**config.mk**
```make
export PLATFORM = ihp-sg13g2
export DESIGN_NAME = ex_hazard_ctrl
export DESIGN_NICKNAME = d
export VERILOG_FILES = /design/src/rtl/ex_hazard_ctrl_pkg.sv /design/src/rtl/ex_hazard_ctrl_fwd_sel.sv /design/src/rtl/ex_hazard_ctrl.sv
export SDC_FILE = /design/constraint.sdc
export NUM_CORES = 1
export LEC_CHECK = 0
export BUFFER_PORTS_ARGS = -buffer_cell sg13g2_buf_4
export CORE_ASPECT_RATIO = 0.75
export CORE_MARGIN = 35
export CORE_UTILIZATION = 64
export DETAILED_ROUTE_END_ITERATION = 10
export PLACE_DENSITY = 0.88
export SLEW_MARGIN = 20
export SYNTH_ARGS = -nofsm -noshare
export SYNTH_HDL_FRONTEND = slang
export SYNTH_HIERARCHICAL = 1
export SYNTH_SLANG_ARGS = --single-unit
```
**constraint.sdc**
```tcl
create_clock -name clk -period 2 [get_ports clk]
set_input_delay 0.5 -clock clk [delete_from_list [all_inputs] [get_ports clk]]
set_output_delay 0.5 -clock clk [all_outputs]
set_load 0.005 [all_outputs]
```
**src/rtl/ex_hazard_ctrl_pkg.sv**
```systemverilog
// ============================================================================
// Module : pipe_pkg
// Shared forwarding encodings and the EX/MEM/WB shadow stage record.
// Rev    : 1.0  initial release
// ============================================================================
`default_nettype none

package pipe_pkg;

  localparam int REC_AW = 5;

  localparam logic [1:0] FWD_REG    = 2'b00;
  localparam logic [1:0] FWD_PRE    = 2'b01;
  localparam logic [1:0] FWD_PREPRE = 2'b10;

  localparam logic [REC_AW-1:0] REG_ZERO = 5'd0;

  typedef struct packed {
    logic              valid;
    logic [REC_AW-1:0] rs;
    logic [REC_AW-1:0] rt;
    logic [REC_AW-1:0] dest;
    logic              regWrite;
    logic              memRead;
  } stageRec_t;

endpackage

`default_nettype wire

```
**src/rtl/ex_hazard_ctrl_fwd_sel.sv**
```systemverilog
// ============================================================================
// Module : fwd_sel
// Picks one EX operand source from the MEM and WB shadow records.
// Rev    : 1.0  initial release
// ============================================================================
`default_nettype none

module fwd_sel
  import pipe_pkg::*;
(
  input  logic              srcValid,
  input  logic [REC_AW-1:0] srcReg,
  input  stageRec_t         memRec,
  input  stageRec_t         wbRec,
  output logic [1:0]        sel
);

  logic w_memHit;
  logic w_wbHit;
  logic w_unusedFields;

  // A load in MEM only has its address available, so it never feeds EX.
  assign w_memHit = memRec.valid & memRec.regWrite & ~memRec.memRead &
                    (memRec.dest != REG_ZERO) & (memRec.dest == srcReg);
  assign w_wbHit  = wbRec.valid & wbRec.regWrite &
                    (wbRec.dest != REG_ZERO) & (wbRec.dest == srcReg);

  assign w_unusedFields = ^{memRec.rs, memRec.rt, wbRec.rs, wbRec.rt, wbRec.memRead};

  always_comb begin
    sel = FWD_REG;
    if (srcValid) begin
      if (w_memHit)
        sel = FWD_PRE;
      else if (w_wbHit)
        sel = FWD_PREPRE;
    end
  end

endmodule

`default_nettype wire

```
**src/rtl/ex_hazard_ctrl.sv**
```systemverilog
// ============================================================================
// Module : ex_hazard_ctrl
// EX-stage forwarding selects, load-use stall/bubble control, stall counter.
// Rev    : 1.0  initial release
// ============================================================================
`default_nettype none

module ex_hazard_ctrl
  import pipe_pkg::*;
#(
  parameter int REG_AW = 5,
  parameter int CNT_W  = 16
) (
  input  logic              clk,
  input  logic              rst_n,
  input  logic              id_valid,
  input  logic [REG_AW-1:0] id_rs,
  input  logic [REG_AW-1:0] id_rt,
  input  logic [REG_AW-1:0] id_rd,
  input  logic              id_reg_dst,
  input  logic              id_reg_write,
  input  logic              id_mem_read,
  input  logic              id_uses_rt,
  input  logic              flush,
  output logic [1:0]        forward_a,
  output logic [1:0]        forward_b,
  output logic              stall,
  output logic              ex_bubble,
  output logic [CNT_W-1:0]  stall_count
);

  stageRec_t r_exRec;
  stageRec_t r_memRec;
  stageRec_t r_wbRec;
  logic [CNT_W-1:0] r_stallCount;

  logic [REC_AW-1:0] w_idRs;
  logic [REC_AW-1:0] w_idRt;
  logic [REC_AW-1:0] w_idDest;
  logic              w_stall;
  logic              w_loadInEx;

  assign w_idRs   = REC_AW'(id_rs);
  assign w_idRt   = REC_AW'(id_rt);
  assign w_idDest = id_reg_dst ? REC_AW'(id_rd) : REC_AW'(id_rt);

  assign w_loadInEx = r_exRec.valid & r_exRec.memRead & (r_exRec.dest != REG_ZERO);
  assign w_stall    = id_valid & ~flush & w_loadInEx &
                      ((r_exRec.dest == w_idRs) | (id_uses_rt & (r_exRec.dest == w_idRt)));

  fwd_sel u_fwdA (
    .srcValid (r_exRec.valid),
    .srcReg   (r_exRec.rs),
    .memRec   (r_memRec),
    .wbRec    (r_wbRec),
    .sel      (forward_a)
  );

  fwd_sel u_fwdB (
    .srcValid (r_exRec.valid),
    .srcReg   (r_exRec.rt),
    .memRec   (r_memRec),
    .wbRec    (r_wbRec),
    .sel      (forward_b)
  );

  always_ff @(posedge clk) begin
    if (!rst_n) begin
      r_exRec      <= '0;
      r_memRec     <= '0;
      r_wbRec      <= '0;
      r_stallCount <= '0;
    end else begin
      r_wbRec  <= r_memRec;
      r_memRec <= r_exRec;
      if (w_stall | flush | ~id_valid) begin
        r_exRec <= '0;
      end else begin
        r_exRec <= '{valid:    1'b1,
                     rs:       w_idRs,
                     rt:       w_idRt,
                     dest:     w_idDest,
                     regWrite: id_reg_write,
                     memRead:  id_mem_read};
      end
      if (w_stall && (r_stallCount != {CNT_W{1'b1}}))
        r_stallCount <= r_stallCount + 1'b1;
    end
  end

  assign stall       = w_stall;
  assign ex_bubble   = ~r_exRec.valid;
  assign stall_count = r_stallCount;

endmodule

`default_nettype wire

```
==> metrics.txt, run 1 <==
# TYPE chip_impl_metric gauge
chip_impl_metric{name="routed_wl",unit="um"} 8790
chip_impl_metric{name="finished_layout_cells",unit=""} 388
chip_impl_metric{name="cts_buffers",unit=""} 9
chip_impl_metric{name="power.density_cell_area",unit="nW/um2"} 311
chip_impl_info{name="cts_tree",value="built"} 1
chip_impl_metric{name="clockBufferDepth",unit=""} 2
chip_impl_metric{name="n_tap_cell",unit=""} 0
chip_impl_metric{name="routed_wire_length_per_instance",unit="um"} 22.6
chip_impl_metric{name="clock_tree.htree_level_count",unit=""} 3
chip_impl_metric{name="clock-sinks",unit=""} 49
chip_impl_metric{name="global_route.overflow_total",unit=""} 0
chip_impl_metric{name="setup-tns-final",unit="ns"} 0
chip_impl_metric{name="finalHoldViolations",unit=""} 0
chip_impl_metric{name="average_vias_per_placed_instance",unit=""} 5.31
chip_impl_metric{name="vias_in_the_first_global_route",unit=""} 2138
chip_impl_metric{name="max-slew-margin-rel",unit="%"} 82.2
chip_impl_metric{name="drive_above_1_share",unit="%"} 16.5
chip_impl_metric{name="routability_congestion_estimate_from_global_placement",unit=""} 0.508
chip_impl_metric{name="synthesis.area",unit="um2"} 4730
chip_impl_metric{name="cts_resized",unit=""} 0
chip_impl_metric{name="n_antenna_cell",unit=""} 0
chip_impl_metric{name="final-max-slew-violation-count",unit=""} 0
chip_impl_metric{name="synthesis.instances",unit=""} 277
chip_impl_metric{name="vias",unit=""} 2061
chip_impl_metric{name="design.core.area",unit="um2"} 6730
chip_impl_info{name="layout_common_cells",value="buf_4 (53), dfrbpq_1 (49), tiehi (49), nor2_1 (43), and2_1 (31)"} 1
chip_impl_metric{name="dieHeight",unit="um"} 144
chip_impl_metric{name="cts_setup_buffers",unit=""} 0
chip_impl_metric{name="drv_fanout",unit=""} 0
chip_impl_metric{name="design.portCount",unit=""} 45
chip_impl_metric{name="final-setup-viol-count",unit=""} 0
chip_impl_metric{name="maximum_number_of_pins_on_one_net_before_global_route_repair",unit=""} 9
chip_impl_metric{name="place_hpwl",unit="um"} 7280
chip_impl_metric{name="place_inst",unit=""} 372
chip_impl_metric{name="layout_worst_path_cycle_share",unit="%"} 85.1
chip_impl_metric{name="antenna_found_initial",unit=""} 0
chip_impl_metric{name="finalCoreUtilization",unit="%"} 87.6
chip_impl_metric{name="layout_min_cycle_time",unit="ns"} 1.70
chip_impl_info{name="critPathLaunchType",value="input port"} 1
chip_impl_metric{name="floorplan.rows",unit=""} 18
chip_impl_metric{name="max_clock_freq",unit="MHz"} 588
chip_impl_metric{name="clock_skew",unit="ns"} 0.00594
chip_impl_metric{name="die_area",unit="um2"} 24500
chip_impl_metric{name="peak_fanout_along_the_critical_path",unit=""} 3
chip_impl_metric{name="grt_first_pass_wirelength",unit="um"} 13700
chip_impl_info{name="run_status",value="complete, no violations"} 1
chip_impl_metric{name="portBuffers",unit=""} 44
chip_impl_metric{name="dr.pass1.iters",unit=""} 4
chip_impl_metric{name="finalWorstSetupSlack",unit="ns"} 0.298
chip_impl_metric{name="max_slew.worst_pin.slew",unit="ns"} 0.447
chip_impl_metric{name="layout.filler_cells",unit=""} 245
chip_impl_metric{name="crit_required",unit="ns"} 1.50
chip_impl_metric{name="drv_cap",unit=""} 0
chip_impl_metric{name="detailedPlace.worstSlack",unit="ns"} 0.202
chip_impl_info{name="cts_root_buffer",value="buf_4"} 1
chip_impl_info{name="layout_commonest_cell",value="buf_4"} 1
chip_impl_metric{name="cts.clk_slew.worst_paths",unit="ns"} 0.05
chip_impl_metric{name="cp_data_arrival_time",unit="ns"} 1.20
chip_impl_info{name="rsz0062_at_grt",value="false"} 1
chip_impl_metric{name="area_growth",unit="%"} 24.5
chip_impl_metric{name="vdd_drop_max",unit="mV"} 3.11
chip_impl_metric{name="initial_utilization",unit="%"} 70.4
chip_impl_metric{name="finalNetCount",unit=""} 406
chip_impl_info{name="end_kind",value="output port"} 1
chip_impl_metric{name="drt_drc_violations_left",unit=""} 0
chip_impl_metric{name="hold_ws",unit="ns"} 0.280
chip_impl_metric{name="leakagePower",unit="nW"} 89.4
chip_impl_metric{name="antenna_violating_nets_left",unit=""} 0
chip_impl_info{name="holdCritPathClass",value="register to register"} 1
chip_impl_metric{name="hold_buffer_count_at_cts",unit=""} 0
chip_impl_metric{name="dr.first_iter.drc_count",unit=""} 178
chip_impl_metric{name="post_synth.cell_area_avg",unit="um2"} 17.1
chip_impl_metric{name="ys.warnings.count",unit=""} 5
chip_impl_info{name="setup.worst_path.class",value="input port to output port"} 1
chip_impl_metric{name="die_x",unit="um"} 169
chip_impl_metric{name="grt_use_total",unit="%"} 4.90
chip_impl_metric{name="clkLatencyLatePin",unit="ns"} 0.23
worst paths after layout:
check | startpoint | endpoint | slack, ns | cells past startpoint
worst max register to register | r_exRec[3]$_SDFF_PP0_ | stall_count[13]$_SDFFE_PN0P_ | 0.53 | 7
worst min-delay path | r_exRec[1]$_SDFF_PP0_ | r_memRec[1]$_SDFF_PN0_ | 0.28 | 1
worst max-delay path | id_rt[1] | stall | 0.30 | 6
worst min register to register | r_exRec[1]$_SDFF_PP0_ | r_memRec[1]$_SDFF_PN0_ | 0.28 | 1
sequential cells by signal, indices dropped and copies added (netlist names):
name / flops
r_exRec: 18
r_memRec: 8
r_wbRec: 7
stall_count: 16
layer usage:
layer / track usage (%) / wire length [um] / vias to the layer above
Metal5: 0 / 0 / -
Metal4: 0 / 176 / 0
Metal3: 8.69 / 4170 / 40
Metal2: 11.1 / 4440 / 893
Metal1: - / - / 1128
report_power, final:
| part | switching, W | internal, W | total [W] |
|---|---|---|---|
| clock network | 0.000213 | 0.000176 | 0.000389 |
| registers | 0.00000943 | 0.00134 | 0.00135 |
| logic | 0.0000524 | 0.0000463 | 0.0000988 |
cell type report:
type	count	area [um2]	area share, %
clock buffers	9	131	2.22
clock inverters	7	38.1	0.646
inverters	23	125	2.12
multi-input cells	190	2080	35.3
flip-flops and latches	49	2400	40.7
tie cells	49	356	6.03
repair buffers	61	762	12.9
metrics by stage:
step / power, W / instance area, um2
CTS: 0.00184 / 5890
floorplan: 0.00142 / 5080
global placement: 0.00146 / 5730
global route: 0.00189 / 5890
detailed placement: 0.00146 / 5730
finish: 0.00183 / 5890
critical path: stages:
cell and delay, ns:
buf_4 0.06, xor2_1 0.11, nor4_2 0.16, a22oi_1 0.13, nor2_1 0.11, buf_4 0.12
Note: power is estimated with default switching activity, not from simulation.
==> run 2: changes to the inputs <==
--- a/config.mk
+++ b/config.mk
@@ -5,6 +5,7 @@
 export SDC_FILE = /design/constraint.sdc
 export NUM_CORES = 1
 export LEC_CHECK = 0
+export ABC_AREA = 1
 export BUFFER_PORTS_ARGS = -buffer_cell sg13g2_buf_4
 export CORE_ASPECT_RATIO = 0.75
 export CORE_MARGIN = 35
==> run 2 against run 1 <==
  * Area after synthesis up 6.4%
  * Power barely moved
  * Non-clock buffer count fell by 1
  * Worst hold slack lost 0.021 ns
  * Clock power about the same
  * Utilization down 3.6 points
  * Global-route usage grew 0.19 points
  * Setup slack got worse by 0.18 ns
  * Critical path depth rose by 1
  * Sequential power about the same
  * Design area up 4.7%
  * First-iteration DRC count fell by 23%
  * Critical endpoint unchanged
==> metrics.txt, run 2 <==
# TYPE chip_impl_metric gauge
chip_impl_metric{name="clkLatencyLatePin",unit="ns"} 0.24
chip_impl_metric{name="cts_buffers",unit=""} 9
chip_impl_metric{name="max-slew-margin-rel",unit="%"} 90.5
chip_impl_metric{name="drive_above_1_share",unit="%"} 16.3
chip_impl_metric{name="max_clock_freq",unit="MHz"} 532
chip_impl_metric{name="power.density_cell_area",unit="nW/um2"} 297
chip_impl_metric{name="layout_min_cycle_time",unit="ns"} 1.88
chip_impl_info{name="worstSetupStartpoint",value="id_rt[4]"} 1
chip_impl_metric{name="finalHoldViolations",unit=""} 0
chip_impl_info{name="regMostFlops",value="r_exRec"} 1
chip_impl_metric{name="dieHeight",unit="um"} 147
chip_impl_info{name="cts_root_buffer",value="buf_4"} 1
chip_impl_metric{name="initial_utilization",unit="%"} 68.6
chip_impl_metric{name="grt_use_total",unit="%"} 5.09
chip_impl_metric{name="placed_cell_area",unit="um2"} 5990
chip_impl_metric{name="design.core.area",unit="um2"} 7340
chip_impl_metric{name="floorplan.rows",unit=""} 19
chip_impl_metric{name="die_x",unit="um"} 172
chip_impl_metric{name="layout_worst_path_cycle_share",unit="%"} 94.0
chip_impl_metric{name="max_slew.worst_pin.slew",unit="ns"} 0.238
chip_impl_metric{name="setup-tns-final",unit="ns"} 0
chip_impl_metric{name="maximum_number_of_pins_on_one_net_before_global_route_repair",unit=""} 9
chip_impl_info{name="layout_common_cells",value="nand2_1 (69), inv_1 (63), nor2_1 (54), buf_4 (54)"} 1
chip_impl_metric{name="cts.clk_slew.worst_paths",unit="ns"} 0.05
chip_impl_metric{name="final-max-slew-violation-count",unit=""} 0
chip_impl_metric{name="post_synth.cell_area_avg",unit="um2"} 13.7
chip_impl_metric{name="global_route.overflow_total",unit=""} 0
chip_impl_metric{name="routed_wire_length_per_instance",unit="um"} 19.4
chip_impl_metric{name="place_hpwl",unit="um"} 7670
chip_impl_info{name="run_status",value="complete, no violations"} 1
chip_impl_metric{name="layout.filler_cells",unit=""} 297
chip_impl_info{name="layout_commonest_cell",value="nand2_1"} 1
chip_impl_metric{name="drv_cap",unit=""} 0
chip_impl_metric{name="antenna_found_initial",unit=""} 0
chip_impl_metric{name="routed_wl",unit="um"} 9320
chip_impl_metric{name="average_vias_per_placed_instance",unit=""} 5.08
chip_impl_metric{name="design_area",unit="um2"} 6170
chip_impl_info{name="holdCritPathClass",value="register to register"} 1
chip_impl_metric{name="vias_in_the_first_global_route",unit=""} 2325
chip_impl_metric{name="finalNetCount",unit=""} 498
chip_impl_metric{name="final-setup-viol-count",unit=""} 0
chip_impl_metric{name="drv_fanout",unit=""} 0
chip_impl_metric{name="synthesis.instances",unit=""} 367
chip_impl_metric{name="leakagePower",unit="nW"} 110
chip_impl_info{name="setup.worst_path.class",value="input port to output port"} 1
chip_impl_metric{name="routability_congestion_estimate_from_global_placement",unit=""} 0.529
chip_impl_metric{name="cp_data_arrival_time",unit="ns"} 1.38
chip_impl_metric{name="area_growth",unit="%"} 22.6
chip_impl_info{name="rsz0062_at_grt",value="false"} 1
chip_impl_metric{name="timing.reg2reg.worst_path_depth",unit=""} 12
chip_impl_info{name="end_kind",value="output port"} 1
chip_impl_metric{name="vias",unit=""} 2437
chip_impl_metric{name="antenna_violating_nets_left",unit=""} 0
chip_impl_metric{name="dr.first_iter.drc_count",unit=""} 137
chip_impl_metric{name="clock_tree.htree_level_count",unit=""} 3
chip_impl_metric{name="peak_fanout_along_the_critical_path",unit=""} 4
chip_impl_info{name="crit_path_end",value="stall"} 1
chip_impl_info{name="cts_tree",value="built"} 1
chip_impl_metric{name="clockBufferDepth",unit=""} 2
chip_impl_metric{name="portBuffers",unit=""} 44
chip_impl_metric{name="vdd_drop_max",unit="mV"} 2.97
chip_impl_metric{name="die_area",unit="um2"} 25300
chip_impl_info{name="critPathLaunchType",value="input port"} 1
chip_impl_info{name="worst_r2r_endpoint",value="stall_count[3]$_SDFFE_PN0P_"} 1
chip_impl_metric{name="grt_first_pass_wirelength",unit="um"} 14500
chip_impl_metric{name="largest_register_ff_count",unit=""} 18
chip_impl_metric{name="clock-sinks",unit=""} 49
chip_impl_metric{name="r2r_setup_slack",unit="ns"} 0.27
chip_impl_metric{name="drt_drc_violations_left",unit=""} 0
chip_impl_metric{name="synthesis.area",unit="um2"} 5030
chip_impl_metric{name="crit_required",unit="ns"} 1.50
chip_impl_info{name="timing.rr.start",value="stall_count[1]$_SDFFE_PN0P_"} 1
chip_impl_metric{name="clock_skew",unit="ns"} 0.00365
chip_impl_metric{name="design.portCount",unit=""} 45
chip_impl_metric{name="n_antenna_cell",unit=""} 0
chip_impl_metric{name="ys.warnings.count",unit=""} 5
chip_impl_metric{name="dr.pass1.iters",unit=""} 4
chip_impl_metric{name="n_tap_cell",unit=""} 0
run 2: worst min path at each step:
| stage | slack, ns | startpoint | to | cells past startpoint |
|---|---|---|---|---|
| floorplan | 0.24 | r_exRec[1]$_SDFF_PP0_ | r_memRec[1]$_SDFF_PN0_ | 2 |
| global placement | 0.25 | r_exRec[1]$_SDFF_PP0_ | r_memRec[1]$_SDFF_PN0_ | 2 |
| detailed placement | 0.25 | r_exRec[1]$_SDFF_PP0_ | r_memRec[1]$_SDFF_PN0_ | 2 |
| CTS | 0.26 | r_exRec[1]$_SDFF_PP0_ | r_memRec[1]$_SDFF_PN0_ | 2 |
| global route | 0.28 | r_exRec[1]$_SDFF_PP0_ | r_memRec[1]$_SDFF_PN0_ | 2 |
| finish | 0.26 | r_exRec[1]$_SDFF_PP0_ | r_memRec[1]$_SDFF_PN0_ | 2 |
run 2: where the power goes:
| group | internal, W | switching [W] |
|---|---|---|
| registers | 0.00134 | 0.00000950 |
| clock network | 0.000176 | 0.000214 |
| logic | 0.0000463 | 0.0000519 |
run 2: area by class of cell:
type	instances	area (um2)	area share, %
Clock buffer	9	131	2.12
Clock inverter	7	38.1	0.617
Inverter	64	363	5.88
Multi-Input combinational cell	242	2120	34.3
Sequential cell	49	2400	38.9
Tie cell	49	356	5.76
Timing Repair Buffer	60	766	12.4
run 2: critical path, stage by stage:
cell and delay (ns):
buf_4 0.07, inv_1 0.05, a221oi_1 0.17, nand4_1 0.12
and2_1 0.10, nor2b_1 0.19, buf_4 0.17
run 2: repair_timing:
action / CTS / global route
setup buffers: 0 / 1
hold buffers: 0 / 0
setup endpoints to repair: 0 / 1
resized for setup: 0 / 0
run 2: per-layer routing:
| layer | global-route usage, % | wire length, um | vias to the layer above | part of all wire (%) |
|---|---|---|---|---|
| Metal1 | - | - | 1336 | - |
| Metal2 | 11.1 | 4430 | 1038 | 48 |
| Metal3 | 9.42 | 4660 | 63 | 50 |
| Metal4 | 0 | 229 | 0 | 2.5 |
| Metal5 | 0 | 0 | - | 0 |
run 2: metrics by stage:
stage	power [W]	cells	util, %	hold slack, ns	setup WS (ns)
2_1_floorplan	0.00142	415	-	0.240	0.316
3_3_place_gp	0.00146	463	81.5	0.245	0.161
3_5_place_dp	0.00146	463	81.5	0.248	0.122
4_1_cts	0.00184	479	83.8	0.261	0.109
5_1_grt	0.00189	480	84.0	0.276	0.0279
6_report	0.00184	480	84.0	0.259	0.120
